## src/rtl/divider_pkg.sv

```systemverilog
// Shared divider definitions: FSM state encoding and default operand width.
// Caller FSMs that schedule around busy/done import this package as well.
package divider_pkg;

  localparam int DIV_WIDTH = 32;

  typedef enum logic [2:0] {
    DIV_IDLE = 3'd0,
    DIV_LOAD = 3'd1,
    DIV_RUN  = 3'd2,
    DIV_FIX  = 3'd3,
    DIV_DONE = 3'd4
  } div_state_e;

  // Edges from the accepting edge to the edge that raises done.
  function automatic int div_latency(input int width);
    return width + 2;
  endfunction

endpackage

```

## src/rtl/iterative_divider_if.sv

```systemverilog
// Request/result bundle between a caller FSM (master) and the iterative divider (slave).
interface iterative_divider_if
  import divider_pkg::*;
#(
  parameter int WIDTH = DIV_WIDTH
);

  logic             start;
  logic [WIDTH-1:0] dividend;
  logic [WIDTH-1:0] divisor;
  logic             busy;
  logic             done;
  logic [WIDTH-1:0] quotient;
  logic [WIDTH-1:0] remainder;
  logic             div_by_zero;

  modport master (
    output start, dividend, divisor,
    input  busy, done, quotient, remainder, div_by_zero
  );

  modport slave (
    input  start, dividend, divisor,
    output busy, done, quotient, remainder, div_by_zero
  );

endinterface

```

## src/rtl/divider_step.sv

```systemverilog
// One restoring division iteration: shift in the next dividend bit, trial-subtract
// the divisor magnitude, keep or restore, and emit the quotient bit.
module divider_step
  import divider_pkg::*;
#(
  parameter int WIDTH = DIV_WIDTH
) (
  input  logic [WIDTH:0]   rem_in,
  input  logic [WIDTH-1:0] divisor,
  input  logic             next_bit,
  output logic [WIDTH:0]   rem_out,
  output logic             q_bit
);

  logic [WIDTH+1:0] shifted;
  logic [WIDTH+1:0] trial;

  assign shifted = {rem_in, next_bit};
  // The extra top bit of trial is the borrow: set means the subtraction went negative.
  assign trial   = shifted - {2'b00, divisor};
  assign q_bit   = ~trial[WIDTH+1];
  assign rem_out = q_bit ? trial[WIDTH:0] : shifted[WIDTH:0];

endmodule

```

## src/rtl/iterative_divider.sv

```systemverilog
// Fixed-latency restoring divider, one quotient bit per cycle.
// Define DIVIDER_SIGNED_EN for two's-complement (truncating) division; default is unsigned.
module iterative_divider
  import divider_pkg::*;
#(
  parameter int WIDTH = DIV_WIDTH
) (
  input  logic clk,
  input  logic srst,
  iterative_divider_if.slave bus
);

  localparam int CW = $clog2(WIDTH);
  localparam logic [CW-1:0] CNT_LAST = CW'(WIDTH - 1);
  localparam logic [CW-1:0] CNT_ONE  = CW'(1);

  localparam logic [2:0] IDLE = DIV_IDLE;
  localparam logic [2:0] LOAD = DIV_LOAD;
  localparam logic [2:0] RUN  = DIV_RUN;
  localparam logic [2:0] FIX  = DIV_FIX;
  localparam logic [2:0] DONE = DIV_DONE;

  logic [2:0]       state_reg, state_next;
  logic             accept;

  logic [WIDTH-1:0] dvd_in_reg, dvs_in_reg;
  logic [WIDTH-1:0] dvd_sh_reg, dvs_mag_reg, q_reg;
  logic [WIDTH:0]   rem_reg;
  logic [CW-1:0]    cnt_reg;

  logic [WIDTH-1:0] dvd_mag, dvs_mag;
  logic [WIDTH-1:0] q_fix, r_fix;
  logic [WIDTH:0]   rem_step;
  logic             q_bit;

  logic [WIDTH-1:0] quotient_reg, remainder_reg;
  logic             dbz_reg;

  assign accept = bus.start && ((state_reg == IDLE) || (state_reg == DONE));

  always_comb begin
    state_next = state_reg;
    case (state_reg)
      IDLE:    if (bus.start) state_next = LOAD;
      LOAD:    state_next = RUN;
      RUN:     if (cnt_reg == '0) state_next = FIX;
      FIX:     state_next = DONE;
      DONE:    state_next = bus.start ? LOAD : IDLE;
      default: state_next = IDLE;
    endcase
  end

`ifdef DIVIDER_SIGNED_EN
  logic dvd_neg, dvs_neg;

  // Operand signs live in the captured operands' MSBs for the whole operation.
  assign dvd_neg = dvd_in_reg[WIDTH-1];
  assign dvs_neg = dvs_in_reg[WIDTH-1];
  assign dvd_mag = dvd_neg ? -dvd_in_reg : dvd_in_reg;
  assign dvs_mag = dvs_neg ? -dvs_in_reg : dvs_in_reg;
  // Truncating division: quotient sign from the sign mismatch, remainder follows the dividend.
  // The most-negative / -1 case falls out naturally: magnitude 2^(WIDTH-1) is the most-negative pattern.
  assign q_fix   = (dvd_neg ^ dvs_neg) ? -q_reg : q_reg;
  assign r_fix   = dvd_neg ? -rem_reg[WIDTH-1:0] : rem_reg[WIDTH-1:0];
`else
  assign dvd_mag = dvd_in_reg;
  assign dvs_mag = dvs_in_reg;
  assign q_fix   = q_reg;
  assign r_fix   = rem_reg[WIDTH-1:0];
`endif

  divider_step #(
    .WIDTH (WIDTH)
  ) u_step (
    .rem_in   (rem_reg),
    .divisor  (dvs_mag_reg),
    .next_bit (dvd_sh_reg[WIDTH-1]),
    .rem_out  (rem_step),
    .q_bit    (q_bit)
  );

  always_ff @(posedge clk) begin
    if (srst) begin
      state_reg   <= IDLE;
      dvd_in_reg  <= '0;
      dvs_in_reg  <= '0;
      dvd_sh_reg  <= '0;
      dvs_mag_reg <= '0;
      q_reg       <= '0;
      rem_reg     <= '0;
      cnt_reg     <= '0;
    end else begin
      state_reg <= state_next;
      case (state_reg)
        IDLE, DONE: begin
          if (accept) begin
            dvd_in_reg <= bus.dividend;
            dvs_in_reg <= bus.divisor;
            rem_reg    <= '0;
            cnt_reg    <= CNT_LAST;
          end
        end
        LOAD: begin
          dvd_sh_reg  <= dvd_mag;
          dvs_mag_reg <= dvs_mag;
          q_reg       <= '0;
        end
        RUN: begin
          rem_reg    <= rem_step;
          dvd_sh_reg <= {dvd_sh_reg[WIDTH-2:0], 1'b0};
          q_reg      <= {q_reg[WIDTH-2:0], q_bit};
          if (cnt_reg != '0) cnt_reg <= cnt_reg - CNT_ONE;
        end
        default: ;
      endcase
    end
  end

  // Results move only on the FIX->DONE edge so they stay stable for the caller.
  always_ff @(posedge clk) begin
    if (srst) begin
      quotient_reg  <= '0;
      remainder_reg <= '0;
      dbz_reg       <= 1'b0;
    end else if (state_reg == FIX) begin
      if (dvs_in_reg == '0) begin
        quotient_reg  <= '1;
        remainder_reg <= dvd_in_reg;
        dbz_reg       <= 1'b1;
      end else begin
        quotient_reg  <= q_fix;
        remainder_reg <= r_fix;
        dbz_reg       <= 1'b0;
      end
    end
  end

  assign bus.busy        = (state_reg == LOAD) || (state_reg == RUN) || (state_reg == FIX);
  assign bus.done        = (state_reg == DONE);
  assign bus.quotient    = quotient_reg;
  assign bus.remainder   = remainder_reg;
  assign bus.div_by_zero = dbz_reg;

endmodule
```

## src/flat_wrapper.sv

```systemverilog
// flat-port wrapper written by rule: the top's interface ports become plain ports
module iterative_divider_flat import divider_pkg::*;
#(
  parameter int WIDTH = DIV_WIDTH
)
  (clk, srst, bus_start, bus_dividend, bus_divisor, bus_busy, bus_done, bus_quotient, bus_remainder, bus_div_by_zero);
  iterative_divider_if #(.WIDTH(WIDTH)) bus_i ();
  input  logic clk;
  input  logic srst;
  input wire logic [$bits(bus_i.start)-1:0] bus_start;
  input wire logic [$bits(bus_i.dividend)-1:0] bus_dividend;
  input wire logic [$bits(bus_i.divisor)-1:0] bus_divisor;
  output wire logic [$bits(bus_i.busy)-1:0] bus_busy;
  output wire logic [$bits(bus_i.done)-1:0] bus_done;
  output wire logic [$bits(bus_i.quotient)-1:0] bus_quotient;
  output wire logic [$bits(bus_i.remainder)-1:0] bus_remainder;
  output wire logic [$bits(bus_i.div_by_zero)-1:0] bus_div_by_zero;
  assign bus_i.start = bus_start;
  assign bus_i.dividend = bus_dividend;
  assign bus_i.divisor = bus_divisor;
  assign bus_busy = bus_i.busy;
  assign bus_done = bus_i.done;
  assign bus_quotient = bus_i.quotient;
  assign bus_remainder = bus_i.remainder;
  assign bus_div_by_zero = bus_i.div_by_zero;
  iterative_divider #(.WIDTH(WIDTH)) u_core (.clk(clk), .srst(srst), .bus(bus_i));
endmodule
```

## config.mk

```make
export PLATFORM = ihp-sg13g2
export DESIGN_NAME = iterative_divider_flat
export DESIGN_NICKNAME = d
export VERILOG_FILES = /design/src/rtl/divider_pkg.sv /design/src/rtl/iterative_divider_if.sv /design/src/rtl/divider_step.sv /design/src/rtl/iterative_divider.sv /design/src/flat_wrapper.sv
export SDC_FILE = /design/constraint.sdc
export NUM_CORES = 1
export LEC_CHECK = 0
export BUFFER_PORTS_ARGS = -buffer_cell sg13g2_buf_2
export CORE_UTILIZATION = 50
export DETAILED_ROUTE_END_ITERATION = 8
export GPL_ROUTABILITY_DRIVEN = 0
export GPL_TIMING_DRIVEN = 0
export PLACE_DENSITY = 0.77
export SLEW_MARGIN = 20
export SYNTH_ARGS = -nofsm -noshare
export SYNTH_HDL_FRONTEND = slang
export SYNTH_SLANG_ARGS = --single-unit
export TNS_END_PERCENT = 50
```

## constraint.sdc

```tcl
create_clock -name clk -period 1.9 [get_ports clk]
set_input_delay 0.38 -clock clk [delete_from_list [all_inputs] [get_ports clk]]
set_output_delay 0.38 -clock clk [all_outputs]
set_load 0.005 [all_outputs]
```

==> results of run 1 <==
## routing by layer
layer,wire (um),vias to the layer above
Metal5,195,-
Metal4,6098,16
Metal3,28890,802
Metal2,31350,6471
Metal1,-,6888
## repair_timing
action / 4_1_cts / 5_1_grt
setup buffers: 68 / 37
resized for setup: 88 / 64
cloned: 0 / 0
endpoints found under the setup margin: 103 / 130
endpoints found under the hold margin: 0 / 0
pin swaps: 60 / 46
## worst paths after layout
check | from | end | slack (ps) | cells after the start
max | u_core.rem_reg[0] | u_core.rem_reg[3] | -530 | 26
min | bus_dividend[16] | u_core.dvd_in_reg[16] | 230 | 3
max reg2reg | u_core.rem_reg[0] | u_core.rem_reg[3] | -530 | 26
min reg2reg | u_core.dvd_sh_reg[26] | u_core.dvd_sh_reg[27] | 300 | 2
## cells by family after synthesis
logic type             after synthesis
flip-flops                         266
other                                1
AND/OR/NAND/NOR                    878
buffers and inverters              179
AO/OA/AOI/OAI                      329
XOR/XNOR                            33
multiplexers                         8
## worst min-delay path, cell delays in order
cell and delay, ps:
buf_2 60, nand2_1 30, a21oi_1 50
## metrics by stage
| step | instances | util | power, mW | instance area (um2) | worst slack, ps |
|---|---|---|---|---|---|
| 3_3_place_gp | 2092 | 0.5693 | 10.79 | 28580 | -524.8 |
| 3_5_place_dp | 2201 | 0.5850 | 11.09 | 29370 | -1089 |
| 6_report | 2317 | 0.6549 | 18.32 | 32880 | -533.5 |
| 2_1_floorplan | 1959 | - | 10.01 | 27370 | -134.8 |
| 4_1_cts | 2296 | 0.6450 | 17.67 | 32380 | -306.3 |
| 5_1_grt | 2317 | 0.6549 | 18.80 | 32880 | -663.7 |
## synth_stat cells (all sizes together) (4+ instances only)
| cell type | number | area share |
|---|---|---|
| nand4 | 14 | 0.0060 |
| buf | 141 | 0.044 |
| and2 | 22 | 0.0078 |
| a21o | 12 | 0.0060 |
| inv | 38 | 0.0081 |
| nand2 | 351 | 0.10 |
| nor3 | 113 | 0.041 |
| xor2 | 10 | 0.0057 |
| o21ai | 71 | 0.025 |
| nand3b | 6 | 0.0030 |
| nand3 | 30 | 0.011 |
| a22oi | 37 | 0.016 |
| mux2 | 8 | 0.0057 |
| xnor2 | 23 | 0.013 |
| dfrbpq | 266 | 0.51 |
| and4 | 11 | 0.0063 |
| nand2b | 38 | 0.014 |
| or4 | 19 | 0.011 |
| or3 | 13 | 0.0065 |
| nor4 | 19 | 0.0094 |
| or2 | 4 | 0.0014 |
| a21oi | 200 | 0.072 |
| nor2 | 214 | 0.061 |
| nor2b | 24 | 0.0087 |
| a221oi | 9 | 0.0051 |
## placed cells by master, fill, tap and decap left out, drive strengths merged
| cell | synthesis | routed |
|---|---|---|
| nor4 | 19 | 19 |
| and4 | 11 | 11 |
| a21oi | 200 | 200 |
| and2 | 22 | 22 |
| nand2 | 351 | 351 |
| nor2b | 24 | 24 |
| xnor2 | 23 | 23 |
| or3 | 13 | 13 |
| nand3 | 30 | 30 |
| nand3b | 6 | 6 |
| xor2 | 10 | 10 |
| inv | 38 | 38 |
| a221oi | 9 | 9 |
| or4 | 19 | 19 |
| nor3 | 113 | 113 |
| o21ai | 71 | 71 |
| dfrbpq | 266 | 266 |
| a21o | 12 | 12 |
| or2 | 4 | 4 |
| buf | 141 | 499 |
| mux2 | 8 | 8 |
| nand4 | 14 | 14 |
| nor2 | 214 | 214 |
| tiehi | 1 | 266 |
| nand2b | 38 | 38 |
| a22oi | 37 | 37 |
## power breakdown
group | internal (mW) | switching (mW)
logic | 2.57 | 2.39
registers | 7.97 | 0.158
clock network | 3.47 | 1.76
total | 14.0 | 4.31
## layout make-up
cell class	count	area, um2	area share
Buffer	131	1208	0.03675
Clock buffer	50	2072	0.06302
Inverter	38	208.7	0.006346
Multi-Input combinational cell	1248	11340	0.3449
Sequential cell	266	13070	0.3974
Tie cell	266	1931	0.05871
Timing Repair Buffer	318	3055	0.09293
==> run metrics, run 1 <==
H-tree levels 3; worst slew pin tran between 300 and 400 ps; DIE HEIGHT about 260 um; Crit path largest cell delay around 190 ps; worst path required time about 2100 ps; total CTS buffers 43; GR Layer Usage Metal3 0.1956; TritonRoute pass-1 iters 5; Worst-Skew Late Latency roughly 320 ps; Via density about 6.1; share of layout cells above drive strength 1 0.1347; Mapped Cells 1694; count of fill cells added during filler insertion 2472; setup TNS -11980 ps; max-fanout violation count 0; DRC 0; Slowest-stage cell, CP dfrbpq_2; GR Util Metal4 0.01469; largest net degree at the start of global routing 9; Syn Std Cell Area 25430 um2; mean routed wirelength per cell between 20 and 30 um; Max VDD drop 11.53 mV; status finished, violations left; CTS tree built; area grow syn2layout 29.30%; crit share post-route 1.281; root buffer cell buf_8; max FFs per register 33; final clock skew 15.78 ps; fmax 0.4109 GHz; first-pass GRT wire length roughly 100000 um; CP bufs+invs 19; largest family of logic cells by synthesized area simple AND/OR/NAND/NOR gates; Iter 0 DRT Violations 950; gr busiest metal Metal2; failing checks negative setup slack; Worst Hold Slack 229.7 ps; Top cell by count, worst path buf_1; DPL Wire Length 50660 um; Distinct cells, synth 34; area fraction in compound gates after synthesis 0.1242; IO Port Bufs 133; main flop type after synthesis dfrbpq_1; area fraction in and, or, nand and nor cells after synthesis 0.2865; Inserted Diodes 0; sequential area share after synthesis 0.5124; Core Area 50210 um2; critical path arrival approximately 2600 ps; initial core utilization 0.5065; Pwr per Cell Area between 500 and 600 nW/um2; CP Capture Type register; final antenna-violating net count 0; WL final between 60000 and 70000 um; max-slew violations 0; Die Area 67870 um2; count of final hold-check violations 0; I/O pin cnt approximately 130; worst setup margin -533.5 ps; P_leak around 1300 nW; Hold Crit Class primary input to register; maximum clock path buffer count 3; XOR/XNOR share of the synthesized area 0.01884; Hold Buf Count CTS 0; max_cap viols 0; initial antenna violation count 0; Tot GR Track Use 0.1250; CP top delay family buffers and inverters; Site Rows a little under 60; Global Route Metal2 Usage 0.3024; Die Wd between 200 and 300 um; Clock Sinks 266; Mean Syn Cell Area 15.01 um2; Min Clock Period, post-route approximately 2400 ps; Yosys reg bits 266; Yosys Warn Count 1; CP Max Fanout 3; Worst setup SP type register; multiplexer share of the synthesized area 0.005708; DR vias ~14000; relative slew slack 0.8659; # nets final 2379; gr ovfl total 0; critical path class register to register; number of global-route vias before repair around 14000; TAP cells 0; endpoints failing setup 34; Clock Pin Slew Worst Setup and Hold Paths 30 ps; RSZ-0062 raised after global routing yes
(Power assumes the default switching activity.)
==> inputs of run 2 (changes only) <==
ABC_AREA = 1   (was unset)
RECOVER_POWER = 50   (was unset)
==> run 2 against run 1 <==
The flow still finishes with violations (negative setup slack). Global-route usage up 0.25 points. Area after synthesis decreased by 2.8%. Critical path type unchanged. Sequential share of layout area grew 0.37 points. Via count fell by 2.3%.
==> run metrics, run 2 <==
Hold Startpoint bus_dividend[26] (was bus_dividend[16]); final clock skew 15.63 ps (was 15.78 ps); largest net degree at the start of global routing 9 (unchanged); I/O pin cnt 134 (unchanged); Syn Std Cell Area 24720 um2 (was 25430 um2); most numerous cell in the Yosys netlist a21oi_1 (was nand2_1); count of fill cells added during filler insertion 2262 (was 2472); DIE HEIGHT 257.3 um (was 260.5 um); IO Port Bufs 132 (was 133); Yosys reg bits 266 (unchanged); sequential area share after synthesis 0.5273 (was 0.5124); Synth top area share 0.5273 (was 0.5124); CP bufs+invs 8 (was 19); logic depth of the worst path, buffers included 44 (was 26); gr ovfl total 0 (unchanged); top post-synthesis cells by area dfrbpq_1, a21oi_1, o21ai_1 (was dfrbpq_1, nand2_1, a21oi_1); initial core utilization 0.5084 (was 0.5065); crit share post-route 1.824 (was 1.281); status finished, violations left (unchanged); TritonRoute pass-1 iters 5 (unchanged); share of layout cells above drive strength 1 0.1152 (was 0.1347); failing checks negative setup slack (unchanged); critical path class register to register (unchanged); commonest non-fill, non-tap cell in the layout buf_1 (was nand2_1); placed instance area 28590 um2 (was 29370 um2); Die Area 66220 um2 (was 67870 um2); Critical R2R Launch u_core.dvd_sh_reg[31] (was u_core.rem_reg[0]); DR vias 13852 (was 14177); Crit path largest cell delay 200 ps (was 190 ps); root buffer cell buf_8 (unchanged); Yosys Warn Count 1 (unchanged); max-fanout violation count 0 (unchanged); Min Clock Period, post-route 3465 ps (was 2433 ps); pre-CTS setup slack -1647 ps (was -1089 ps); setup TNS -54630 ps (was -11980 ps); max FFs per register 33 (unchanged); worst setup margin -1565 ps (was -533.5 ps); Inserted Diodes 0 (unchanged); Clock Pin Slew Worst Setup and Hold Paths 30 ps (about the same); Worst Hold Slack 279.5 ps (was 229.7 ps); Iter 0 DRT Violations 1202 (was 950); area grow syn2layout 31.55% (was 29.30%); Hold Buf Count CTS 0 (unchanged); area leader, netlist dfrbpq_1 (unchanged); Crit. Startpoint u_core.dvd_sh_reg[31] (was u_core.rem_reg[0]); Multi-input gate area 9067 um2 (was 11340 um2); P_leak 1241 nW (was 1284 nW); DRC 0 (unchanged); Site Rows 58 (was 59); Pwr per Cell Area 578.3 nW/um2 (was 557.2 nW/um2); Mean Syn Cell Area 15.90 um2 (was 15.01 um2); max_cap viols 0 (unchanged); initial antenna violation count 0 (unchanged); total CTS buffers 43 (unchanged); Die Wd 257.3 um (was 260.5 um); Max VDD drop 14.29 mV (was 11.53 mV); count of final hold-check violations 0 (unchanged); critical path arrival 3650 ps (was 2630 ps); final antenna-violating net count 0 (unchanged); worst slew pin tran 437.1 ps (was 336.2 ps); CP Capture Type register (unchanged); DPL Wire Length 44100 um (was 50660 um); Clock Sinks 266 (unchanged); # nets final 2389 (was 2379); CP Max Fanout 8 (was 3); Mapped Cells 1554 (was 1694); RSZ-0062 raised after global routing yes (unchanged); Post-synth top cells a21oi_1, dfrbpq_1, o21ai_1 (was nand2_1, dfrbpq_1, nor2_1); Worst setup SP type register (unchanged); max-slew violations 0 (unchanged); Distinct cells, synth 30 (was 34); maximum clock path buffer count 3 (unchanged); Worst-Skew Late Latency 310 ps (was 320 ps); most frequent cells in the layout buf_1, a21oi_1, tiehi (was nand2_1, tiehi, buf_1); fmax 0.2886 GHz (was 0.4109 GHz); Core Area 48620 um2 (was 50210 um2); H-tree levels 3 (unchanged); Via density 5.953 (was 6.119); relative slew slack 0.8257 (was 0.8659); final instance area 32510 um2 (was 32880 um2); first-pass GRT wire length 97440 um (was 98270 um); main flop type after synthesis dfrbpq_1 (unchanged); hold path depth 3 (unchanged); number of global-route vias before repair 13561 (was 13555); endpoints failing setup 66 (was 34); CTS tree built (unchanged); reg2reg path depth 44 (was 26); Tot GR Track Use 0.1275 (was 0.1250); Slowest-stage cell, CP dfrbpq_2 (unchanged); WL final 64370 um (was 66540 um); worst path required time 2080 ps (was 2090 ps); CP top delay family simple AND/OR/NAND/NOR gates (was buffers and inverters); mean routed wirelength per cell 27.66 um (was 28.72 um); TAP cells 0 (unchanged); Top cell by count, worst path nand2_2 (was buf_1); Hold Crit Class primary input to register (unchanged); register area 13040 um2 (was 13070 um2)
run 2: power breakdown:
part	total, mW	internal [mW]	switching, mW
logic	4.93	2.18	2.75
registers	8.65	8.40	0.249
clock network	5.22	3.47	1.75
run 2: per-layer routing:
metal / wire [um] / vias up / global-route usage
Metal1: - / 6695 / -
Metal2: 31110 / 6247 / 0.3117
Metal3: 26370 / 881 / 0.1883
Metal4: 6748 / 29 / 0.02474
Metal5: 140 / - / 0
run 2: final timing paths:
check	endpoint	slack [ps]
worst max-delay path	u_core.rem_reg[30]	-1560
worst min-delay path	u_core.dvd_in_reg[26]	280
worst max register to register	u_core.rem_reg[30]	-1560
worst min register to register	u_core.bus.quotient[18]	300
run 2: kinds of logic after synthesis:
family,count (synthesis),share of synthesized area
other,1,0.0002937
buffers and inverters,318,0.1092
AOI/OAI and AO/OA,580,0.2257
and+or+nand+nor,361,0.1211
xor gates and xnor gates,28,0.01644
DFF,266,0.5273
run 2: layout make-up:
class	instances	area share
Multi-Input combinational cell	969	0.2789
Tie cell	266	0.05938
Buffer	113	0.04386
Clock buffer	50	0.06373
Sequential cell	266	0.4011
Inverter	203	0.03711
Timing Repair Buffer	460	0.1160
run 2: stage by stage:
step                      utilization  total power [mW]  instances
after floorplan                     -             11.04       1819
after global placement         0.5728             11.78       1951
after detailed placement       0.5880             12.05       2053
after CTS                      0.6703             18.25       2334
after global routing           0.6688             19.44       2327
final                          0.6688             18.80       2327
run 2: timing repair:
item | 4_1_cts | 5_1_grt
pin swaps | 24 | 27
gates resized for setup | 41 | 30
endpoints found under the setup margin | 96 | 99
setup buffers | 248 | 27
run 2: worst min-delay path, cell delays in order:
cell and delay [ps]:
buf_2 60, o21ai_1 90, a21oi_1 30
